<file path="src/rtl/multicycle_ctrl.sv">
// Main control FSM for the multicycle MIPS datapath: sequences each instruction
// through fetch/decode/execute/memory/writeback and drives every datapath control.
module multicycle_ctrl #(
    parameter logic [5:0] OP_RTYPE = 6'b000000,
    parameter logic [5:0] OP_LW    = 6'b100011,
    parameter logic [5:0] OP_SW    = 6'b101011,
    parameter logic [5:0] OP_BEQ   = 6'b000100,
    parameter logic [5:0] OP_ADDI  = 6'b001000,
    parameter logic [5:0] OP_J     = 6'b000010
) (
    input  logic       clk,
    input  logic       reset,
    input  logic [5:0] op,
    input  logic       mem_ready,
    output logic       pcwrite,
    output logic       pcwritecond,
    output logic       iord,
    output logic       memread,
    output logic       memwrite,
    output logic       irwrite,
    output logic       memtoreg,
    output logic       regdst,
    output logic       regwrite,
    output logic       alusrca,
    output logic [1:0] alusrcb,
    output logic [1:0] aluop,
    output logic [1:0] pcsrc,
    output logic       instr_done,
    output logic       illegal_op,
    output logic [3:0] state
);

    typedef enum logic [3:0] {
        FETCH  = 4'd0,
        DECODE = 4'd1,
        MEMADR = 4'd2,
        MEMRD  = 4'd3,
        MEMWB  = 4'd4,
        MEMWR  = 4'd5,
        EXEC   = 4'd6,
        RWB    = 4'd7,
        BRANCH = 4'd8,
        ADDIEX = 4'd9,
        ADDIWB = 4'd10,
        JUMP   = 4'd11
    } state_t;

    // ready_gate marks the states whose strobes only fire once memory completes.
    typedef struct packed {
        logic       pcwrite;
        logic       pcwritecond;
        logic       iord;
        logic       memread;
        logic       memwrite;
        logic       irwrite;
        logic       memtoreg;
        logic       regdst;
        logic       regwrite;
        logic       alusrca;
        logic [1:0] alusrcb;
        logic [1:0] aluop;
        logic [1:0] pcsrc;
        logic       done;
        logic       ready_gate;
    } ctrl_t;

    function automatic ctrl_t outputs_for(input state_t s);
        ctrl_t c;
        c = '0;
        case (s)
            FETCH: begin
                c.memread    = 1'b1;
                c.alusrcb    = 2'b01;
                c.irwrite    = 1'b1;
                c.pcwrite    = 1'b1;
                c.ready_gate = 1'b1;
            end
            DECODE: c.alusrcb = 2'b11;
            MEMADR: begin
                c.alusrca = 1'b1;
                c.alusrcb = 2'b10;
            end
            MEMRD: begin
                c.memread = 1'b1;
                c.iord    = 1'b1;
            end
            MEMWB: begin
                c.regwrite = 1'b1;
                c.memtoreg = 1'b1;
                c.done     = 1'b1;
            end
            MEMWR: begin
                c.memwrite   = 1'b1;
                c.iord       = 1'b1;
                c.done       = 1'b1;
                c.ready_gate = 1'b1;
            end
            EXEC: begin
                c.alusrca = 1'b1;
                c.aluop   = 2'b10;
            end
            RWB: begin
                c.regwrite = 1'b1;
                c.regdst   = 1'b1;
                c.done     = 1'b1;
            end
            BRANCH: begin
                c.alusrca     = 1'b1;
                c.aluop       = 2'b01;
                c.pcwritecond = 1'b1;
                c.pcsrc       = 2'b01;
                c.done        = 1'b1;
            end
            ADDIEX: begin
                c.alusrca = 1'b1;
                c.alusrcb = 2'b10;
            end
            ADDIWB: begin
                c.regwrite = 1'b1;
                c.done     = 1'b1;
            end
            JUMP: begin
                c.pcwrite = 1'b1;
                c.pcsrc   = 2'b10;
                c.done    = 1'b1;
            end
            default: c = '0;
        endcase
        return c;
    endfunction

    state_t state_q;
    state_t state_d;
    ctrl_t  ctrl_q;
    logic   supported;
    logic   run;
    logic   gate_ok;
    logic   bad_decode;

    always_comb begin
        supported = (op == OP_RTYPE) || (op == OP_LW) || (op == OP_SW) ||
                    (op == OP_BEQ) || (op == OP_ADDI) || (op == OP_J);
    end

    always_comb begin
        state_d = FETCH;
        case (state_q)
            FETCH:  state_d = mem_ready ? DECODE : FETCH;
            DECODE: begin
                if ((op == OP_LW) || (op == OP_SW)) state_d = MEMADR;
                else if (op == OP_RTYPE)            state_d = EXEC;
                else if (op == OP_BEQ)              state_d = BRANCH;
                else if (op == OP_ADDI)             state_d = ADDIEX;
                else if (op == OP_J)                state_d = JUMP;
                else                                state_d = FETCH;
            end
            MEMADR: state_d = (op == OP_LW) ? MEMRD : MEMWR;
            MEMRD:  state_d = mem_ready ? MEMWB : MEMRD;
            MEMWB:  state_d = FETCH;
            MEMWR:  state_d = mem_ready ? FETCH : MEMWR;
            EXEC:   state_d = RWB;
            RWB:    state_d = FETCH;
            BRANCH: state_d = FETCH;
            ADDIEX: state_d = ADDIWB;
            ADDIWB: state_d = FETCH;
            JUMP:   state_d = FETCH;
            default: state_d = FETCH;
        endcase
    end

    // Control bits are registered alongside the state they belong to.
    always_ff @(posedge clk) begin
        if (reset) begin
            state_q <= FETCH;
            ctrl_q  <= outputs_for(FETCH);
        end else begin
            state_q <= state_d;
            ctrl_q  <= outputs_for(state_d);
        end
    end

    assign run        = ~reset;
    assign gate_ok    = ~ctrl_q.ready_gate | mem_ready;
    assign bad_decode = (state_q == DECODE) & ~supported;

    assign pcwrite     = run & ctrl_q.pcwrite & gate_ok;
    assign irwrite     = run & ctrl_q.irwrite & gate_ok;
    assign instr_done  = run & ((ctrl_q.done & gate_ok) | bad_decode);
    assign illegal_op  = run & bad_decode;
    assign pcwritecond = run & ctrl_q.pcwritecond;
    assign iord        = run & ctrl_q.iord;
    assign memread     = run & ctrl_q.memread;
    assign memwrite    = run & ctrl_q.memwrite;
    assign memtoreg    = run & ctrl_q.memtoreg;
    assign regdst      = run & ctrl_q.regdst;
    assign regwrite    = run & ctrl_q.regwrite;
    assign alusrca     = run & ctrl_q.alusrca;
    assign alusrcb     = {2{run}} & ctrl_q.alusrcb;
    assign aluop       = {2{run}} & ctrl_q.aluop;
    assign pcsrc       = {2{run}} & ctrl_q.pcsrc;
    assign state       = run ? state_q : 4'd0;

endmodule

</file>
<file path="config.mk">
export PLATFORM = asap7
export DESIGN_NAME = multicycle_ctrl
export DESIGN_NICKNAME = d
export VERILOG_FILES = /design/src/rtl/multicycle_ctrl.sv
export SDC_FILE = /design/constraint.sdc
export NUM_CORES = 1
export LEC_CHECK = 0
export ABC_AREA = 0
export BUFFER_PORTS_ARGS = -buffer_cell BUFx2_ASAP7_75t_R
export CORE_ASPECT_RATIO = 0.9
export CORE_MARGIN = 2.5
export CORE_UTILIZATION = 40
export CORNER = TC
export CTS_CLUSTER_SIZE = 20
export DETAILED_ROUTE_END_ITERATION = 8
export PLACE_DENSITY_LB_ADDON = 0.3
export SLEW_MARGIN = 0
export SYNTH_ARGS = -nofsm -noshare
export SYNTH_HDL_FRONTEND = slang
export SYNTH_SLANG_ARGS = --single-unit
export TNS_END_PERCENT = 30
</file>
<file path="constraint.sdc">
# times in ps, capacitances in fF
create_clock -name clk -period 300 [get_ports clk]
set_input_delay 75 -clock clk [delete_from_list [all_inputs] [get_ports clk]]
set_output_delay 75 -clock clk [all_outputs]
set_load 1 [all_outputs]
</file>
==> results of run 1 <==
## placed cells by master, fill, tap and decap left out, types with 2 or more instances in the layout
cell,instances
DFFHQNx1,21
AND3x1,9
NAND3x1,2
AND5x1,2
NOR2x1,24
OR4x2,3
AO21x1,5
OA211x2,3
INVx2,2
AND4x2,3
INVx1,5
BUFx2,31
AND2x2,9
OA21x2,4
BUFx3,23
AOI21x1,4
OR3x1,4
OR4x1,5
OR2x2,2
OR3x2,3
OAI21x1,7
## cells by family (layout without fill, tap and decap cells)
family	after synthesis	count (layout)	share of synthesized area
AOI/OAI and AO/OA	28	28	0.174
xor gates and xnor gates	3	3	0.0263
buffers and inverters	16	64	0.0788
DFF	22	22	0.340
and+or+nand+nor	72	72	0.381
## layer usage
metal | vias to the layer above | wire, um
M7 | - | 0
M2 | 731 | 150
M3 | 80 | 170
M5 | 0 | 24
M1 | 589 | -
M4 | 16 | 38
M6 | 0 | 0
## area by class of cell
class                           instances  area (um^2)  area share
Inverter                                7        0.335      0.0141
Timing Repair Buffer                   53         4.40       0.185
Clock buffer                            4        0.335      0.0141
Tap cell                               46         1.34      0.0563
Multi-Input combinational cell        103         11.0       0.461
Sequential cell                        22         6.43       0.270
## critical path, stage by stage (launching register included)
cell and delay (ps):
DFFHQNx1 65, BUFx6f 23, NAND2x2 8, OR4x2 45, OR3x1 36, INVx1 13
BUFx3 18
## power groups by stage
stage / clock, mW / sequential, mW / combinational, mW
final: 0.0415 / 0.0897 / 0.0310
after global routing: 0.0451 / 0.0897 / 0.0325
after CTS: 0.0425 / 0.0897 / 0.0313
after detailed placement: 0 / 0.0937 / 0.0304
after global placement: 0 / 0.0937 / 0.0301
after floorplan: 0 / 0.0936 / 0.0207
## metrics by stage
stage               power [mW]  instances  setup TNS (ps)  worst slack [ps]
floorplan                0.114        141               0              15.4
global placement         0.124        228           -42.9             -8.41
detailed placement       0.124        228           -53.4             -10.3
CTS                      0.163        235           -67.1             -33.9
global route             0.167        235           -82.1             -40.4
finish                   0.162        235           -61.1             -30.7
## path summary, 6_finish.rpt
kind,from,endpoint
worst max-delay path,state_q[2]$_SDFF_PP0_,illegal_op
worst min-delay path,mem_ready,ctrl_q[11]$_SDFF_PP0_
worst max register to register,state_q[2]$_SDFF_PP0_,ctrl_q[15]$_SDFF_PP0_
worst min register to register,state_q[0]$_SDFF_PP0_,ctrl_q[10]$_SDFF_PP0_
## repair_timing
item,in CTS,in global routing
pin swaps,2,4
endpoints found under the setup margin,2,4
gates cloned,0,0
gates resized for setup,4,0
setup buffers,3,0
## state kept, by name, summed over array words and instances, names as in the netlist
signal	cells
ctrl_q	18
state_q	4
==> metrics, run 1 <==
status=finished with violations; violated checks=setup timing; leakage=23.8 nW; vias in the first global route=1219; Setup CP Type=reg -> out; via-per-instance ratio=6.03; ranking of synthesized cells by area=DFFHQNx1 (34%), NOR2x1 (11%), OAI21x1 (4.3%); Post-synth top cells=NOR2x1 (24), DFFHQNx1 (22), AND2x2 (9), AND3x1 (9), OAI21x1 (7); peak supply drop=0.00271 V; pwr/cell area=6810 nW/um^2; measured slew at the worst slew-check pin=52.9 ps; worst hold margin=67.6 ps; GR Util M2=0.0703; Top FF cell, synth=DFFHQNx1; Total Nets Final=199; Initial DRC Count=34; post-DP HPWL=323 um; detailed-route wire length=384 um; Seq/Total Area, Yosys=0.340; Clock Power Share=0.256; wire per inst=1.63 um; Die Wd=12.2 um; Yosys reg bits=22; dpl cell area=23.2 um^2; largest net degree at the start of global routing=29; H-tree levels=1; setup violation total in the final timing report=2; number of fill cells=241; GRT busiest layer=M2; crit path time final=331 ps; antenna diode count=0; first-pass GRT wire length=609 um; Internal Dissipation=0.120 mW; final instance area=23.8 um^2; final core utilization=0.534; Cell Rows=23; Crit path arrival time=256 ps; GP Congestion=0.472; Reg2Reg Setup Slack=6 ps; remaining antenna violation count after routing=0; share of the synthesized area in the top cell type=0.340; switching power share of the total=0.259; CTS Buffer Depth=2; IO Port Bufs=30; RSZ-0062 raised after global routing=true; fin crit share=1.10; DR vias=1416; Final Slew Violations=0; First-pass DRT Iterations=4; CTS hold repair buffers=0; io pins=31; final worst slack=-30.7 ps; clk slew on worst S/H paths=35 ps; Overflow after GRT=0; Sw Pwr=0.0420 mW; TritonCTS clock tree=done; cells on worst reg2reg path=7; max_cap viols=0; Slew HR=0.835; WHS Path Cells=3; Initial Util=0.423; DRC viols=0; Fmax=3.02 GHz; CP endpoint kind=output pin; Syn Std Cell Area=18.9 um^2; most common cell in the synthesized netlist=NOR2x1; Post-Syn Instances=141; CTS Sinks=22; M3 usage=0.0599; clk_skew=3.87 ps; Max FO, Critical Path=2; Reg power frac=0.553; synthesis-to-finish area growth=26.3%; Yosys cell types=36; share of cells above drive strength 1=0.508; die area=141 um^2; CTS Root Cell=BUFx2; Die Y=11.5 um; Placeable Area=44.6 um^2; M4 usage=0.0127; Post-synth ARST share=0; min-delay worst type=in -> reg; Logic pwr share=0.191; CTS buffer count=3; GRT Resource Usage Total=0.0331; syn_nets=150; Startpoint Class=flop; hold violation count in the final report=0; latest clock arrival within the worst-skew pair=47 ps; CP Data Required Time=225 ps; Syn. warnings=1; Avg Inst Size Synth=0.134 um^2; leading area contributor after synthesis=DFFHQNx1
Power figures use the tool's default switching activity.
==> run 2, diff against run 1 <==
--- a/config.mk
+++ b/config.mk
@@ -14,6 +14,7 @@
 export CTS_CLUSTER_SIZE = 20
 export DETAILED_ROUTE_END_ITERATION = 8
 export PLACE_DENSITY_LB_ADDON = 0.3
+export RECOVER_POWER = 50
 export SLEW_MARGIN = 0
 export SYNTH_ARGS = -nofsm -noshare
 export SYNTH_HDL_FRONTEND = slang
==> constraint.sdc (replaced) <==
# times in ps, capacitances in fF
create_clock -name clk -period 350 [get_ports clk]
set_input_delay 87.5 -clock clk [delete_from_list [all_inputs] [get_ports clk]]
set_output_delay 87.5 -clock clk [all_outputs]
set_load 1 [all_outputs]
==> run 2 against run 1 <==
Against the previous run:
- die area is the same
- the run now ends clean
- wire length shrank 1.6%
- non-clock buffer count shrank 15
- design area decreased by 6.7%
- highest routed layer unchanged
- power shrank 16%
- first-iteration DRC count is 41% lower
- critical endpoint unchanged
- critical path type unchanged
- register-to-register slack better by 17 ps
==> metrics, run 2 (synthesis results as in run 1) <==
status=finished, final reports clean; commonest non-fill, non-tap cell in the layout=BUFx2; wire per inst=1.72 um; start point of the worst hold path=mem_ready; pwr/cell area=6140 nW/um^2; registers with the most flip-flops=ctrl_q: 18 flops, state_q: 4 flops; remaining antenna violation count after routing=0; crit path time final=344 ps; CTS hold repair buffers=0; share of cells above drive strength 1=0.454; Die Y=11.5 um; min-delay worst type=in -> reg; CTS Sinks=22; vias in the first global route=1266; RSZ-0062 raised after global routing=false; Crit path arrival time=256 ps; non-filler cells, final=220; pre-CTS WS=15.6 ps; setup violation total in the final timing report=0; Overflow after GRT=0; CP Data Required Time=263 ps; cells on worst reg2reg path=7; post-DP HPWL=318 um; Slew HR=0.682; Reg2Reg Setup Slack=23 ps; peak supply drop=0.00235 V; First-pass DRT Iterations=3; final worst slack=6.48 ps; DP Cell Count=215; Placeable Area=44.6 um^2; most flop-heavy register=ctrl_q; worst hold margin=65.4 ps; DR vias=1303; io pins=31; most frequent cells in the layout=BUFx2 (38), NOR2x1 (24), DFFHQNx1 (21); Setup CP Type=reg -> out; via-per-instance ratio=5.92; leakage=20.5 nW; H-tree levels=1; TritonCTS clock tree=done; number of fill cells=244; total power draw=0.136 mW; first-pass GRT wire length=613 um; Initial Util=0.423; CTS Root Cell=BUFx2; final core utilization=0.499; max_cap viols=0; detailed-route wire length=378 um; Die Wd=12.2 um; die area=141 um^2; Max FO, Critical Path=12; capture point of the worst reg-to-reg path=ctrl_q[15]$_SDFF_PP0_; Final Slew Violations=0; Cell Rows=23; DRC viols=0; reg2reg start=state_q[1]$_SDFF_PP0_; WHS Path Cells=2; hold violation count in the final report=0; Startpoint Class=flop; M4 wire len=39 um; antenna diode count=0; Final TNS setup=0 ps; CTS buffer count=3; Fmax=2.91 GHz; final instance area=22.2 um^2; Total Nets Final=184; GP Congestion=0.482; number of flip-flops in the largest register=18; M2 WL=156 um; synthesis-to-finish area growth=17.8%; clk slew on worst S/H paths=38 ps; GRT Resource Usage Total=0.0331; latest clock arrival within the worst-skew pair=48 ps; Initial DRC Count=20; clk_skew=4.81 ps; CP endpoint kind=output pin; DR WL M3=166 um; hold worst-path end=ctrl_q[11]$_SDFF_PP0_; largest net degree at the start of global routing=21; dpl cell area=21.9 um^2; CTS Buffer Depth=2; measured slew at the worst slew-check pin=102 ps; fin crit share=0.981; IO Port Bufs=30
[run 2: worst max-delay path, stage by stage (launching register included)]
cell      delay [ps]
DFFHQNx1          62
BUFx4f            31
OR4x2             45
OR3x1             36
INVx1             12
BUFx2             20
[run 2: layout make-up]
class	count	area, um^2	area share
Clock buffer	4	0.335	0.0151
Inverter	7	0.321	0.0144
Sequential cell	22	6.43	0.289
Tap cell	46	1.34	0.0603
Multi-Input combinational cell	103	11.0	0.493
Timing Repair Buffer	38	2.84	0.128
[run 2: power breakdown]
| part | switching (mW) | internal, mW |
|---|---|---|
| sequential | 0.000913 | 0.0760 |
| combinational | 0.0130 | 0.0103 |
| clock | 0.0222 | 0.0141 |
| total | 0.0361 | 0.100 |
[run 2: timing repair]
item | 4_1_cts | 5_1_grt
endpoints found under the setup margin | 2 | 2
pin swaps | 0 | 0
setup buffers | 1 | 0
gates resized for setup | 1 | 1
[run 2: how the worst max path moves through the flow]
stage | startpoint | endpoint | slack [ps] | cells past startpoint
after CTS | state_q[0]$_SDFF_PP0_ | illegal_op | 7 | 5
final | state_q[0]$_SDFF_PP0_ | illegal_op | 6 | 5
after floorplan | mem_ready | ctrl_q[15]$_SDFF_PP0_ | 53 | 8
after global routing | state_q[2]$_SDFF_PP0_ | instr_done | 0.3 | 5
after global placement | op[2] | illegal_op | 17 | 6
after detailed placement | op[2] | illegal_op | 16 | 6
[run 2: routing by layer]
metal | track usage | share of wire
M7 | 0 | 0
M6 | 0 | 0
M5 | 0.0123 | 0.042
M4 | 0.0150 | 0.10
M3 | 0.0606 | 0.44
M2 | 0.0738 | 0.41
==> run 3, diff against run 2 <==
--- a/config.mk
+++ b/config.mk
@@ -7,7 +7,6 @@
 export LEC_CHECK = 0
 export ABC_AREA = 0
 export BUFFER_PORTS_ARGS = -buffer_cell BUFx2_ASAP7_75t_R
-export CORE_ASPECT_RATIO = 0.9
 export CORE_MARGIN = 2.5
 export CORE_UTILIZATION = 40
 export CORNER = TC
==> run 3 against run 2 <==
Against the previous run:
- final cell count rose by 1.4%
- highest routed layer unchanged
- clock power barely moved
- via count rose by 2.8%
- sequential share of layout area fell by 0.23 points
- hold slack improved by 0.16 ps
- maximum frequency rose by 0.97%
- power rose by 0.26%
- core utilization rose by 0.97 points
- critical path type unchanged
==> metrics, run 3 (synthesis results as in run 1) <==
status=finished, final reports clean; Initial Util=0.428; Startpoint Class=flop; detailed-route wire length=385 um; Setup CP Type=reg -> out; TritonCTS clock tree=done; Reg power frac=0.562; Die Wd=11.9 um; pwr/cell area=6110 nW/um^2; Initial DRC Count=45; CTS Buffer Depth=2; fin crit share=0.972; H-tree levels=1; Clock Power Share=0.265; Final TNS setup=0 ps; most frequent cells in the layout=BUFx2 (38), NOR2x1 (24), DFFHQNx1 (21); DP Cell Count=217; hold violation count in the final report=0; Slew HR=0.651; Cell Rows=24; registers with the most flip-flops=ctrl_q: 18 flops, state_q: 4 flops; GP Congestion=0.480; commonest non-fill, non-tap cell in the layout=BUFx2; leakage=20.8 nW; number of flip-flops in the largest register=18; post-DP HPWL=318 um; Final Slew Violations=0; Logic pwr share=0.173; min-delay worst type=in -> reg; Total Nets Final=185; Reg2Reg Setup Slack=27 ps; Crit path arrival time=253 ps; max_cap viols=0; Fmax=2.94 GHz; wire per inst=1.73 um; Max FO, Critical Path=12; RSZ-0062 raised after global routing=false; clk_skew=3.60 ps; CTS Sinks=22; cells on worst reg2reg path=7; most flop-heavy register=ctrl_q; via-per-instance ratio=6.00; Overflow after GRT=0; Placeable Area=44.1 um^2; dpl cell area=21.9 um^2; non-filler cells, final=223; CP endpoint kind=output pin; share of cells above drive strength 1=0.457; CTS buffer count=3; measured slew at the worst slew-check pin=112 ps; final instance area=22.4 um^2; vias in the first global route=1234; largest net degree at the start of global routing=22; GRT Resource Usage Total=0.0341; Internal Dissipation=0.101 mW; Die Y=11.9 um; crit path time final=340 ps; worst hold margin=65.5 ps; switching power share of the total=0.265; clk slew on worst S/H paths=37 ps; setup violation total in the final timing report=0; start point of the worst hold path=mem_ready; capture point of the worst reg-to-reg path=ctrl_q[15]$_SDFF_PP0_; io pins=31; first-pass GRT wire length=623 um; CTS Root Cell=BUFx2; die area=141 um^2; peak supply drop=0.00133 V; synthesis-to-finish area growth=18.8%; CP Data Required Time=263 ps; DRC viols=0; remaining antenna violation count after routing=0; reg2reg start=state_q[1]$_SDFF_PP0_; WHS Path Cells=2; hold worst-path end=ctrl_q[11]$_SDFF_PP0_; DR vias=1339; latest clock arrival within the worst-skew pair=47 ps; IO Port Bufs=30; First-pass DRT Iterations=2; antenna diode count=0; Sw Pwr=0.0362 mW
-- run 3: what timing repair did --
item,4_1_cts,5_1_grt
hold buffers,0,0
setup endpoints to repair,2,2
pin swaps,0,0
setup buffers,1,1
gates resized for setup,1,2
-- run 3: stage by stage --
stage | total power, mW | worst slack [ps] | utilization
after floorplan | 0.0979 | 52.9 | -
after global placement | 0.104 | 17.8 | 0.497
after detailed placement | 0.104 | 14.3 | 0.497
after CTS | 0.138 | 4.42 | 0.507
after global routing | 0.141 | 0.431 | 0.508
final | 0.137 | 9.77 | 0.508
-- run 3: how the worst max path moves through the flow --
stage                          startpoint               endpoint  slack [ps]  cells after the start
floorplan                       mem_ready  ctrl_q[15]$_SDFF_PP0_          53                      8
global placement                    op[2]             instr_done          18                      6
detailed placement                  op[2]             instr_done          14                      6
CTS                 state_q[0]$_SDFF_PP0_             instr_done           4                      5
global route        state_q[0]$_SDFF_PP0_             instr_done         0.4                      5
finish              state_q[0]$_SDFF_PP0_             instr_done          10                      5
-- run 3: layout make-up --
| class | instances | area (um^2) |
|---|---|---|
| flip-flops and latches | 22 | 6.43 |
| fillers | 264 | 21.7 |
| multi-input cells | 103 | 11.0 |
| clock buffers | 4 | 0.335 |
| well taps | 48 | 1.40 |
| inverters | 7 | 0.321 |
| repair buffers | 39 | 2.96 |
-- run 3: critical path, cell delays in order, from the launching register on --
cell and delay [ps]:
DFFHQNx1 64, BUFx6f 28, OR4x2 44, OR3x1 36, OAI21x1 11, BUFx2 21
-- run 3: power by group through the flow --
stage | registers [mW] | clock network [mW] | logic, mW
global placement | 0.0802 | 0 | 0.0233
floorplan | 0.0802 | 0 | 0.0177
CTS | 0.0769 | 0.0369 | 0.0238
detailed placement | 0.0803 | 0 | 0.0237
finish | 0.0769 | 0.0362 | 0.0236
global route | 0.0770 | 0.0389 | 0.0250
-- run 3: metal layers --
layer  routed length, um  global-route usage  up-vias
M1                     -                   -      562
M2                   147              0.0751      685
M3                   180              0.0618       75
M4                    40              0.0145       17
M5                    16              0.0151        0
M6                     0                   0        0
M7                     0                   0        -
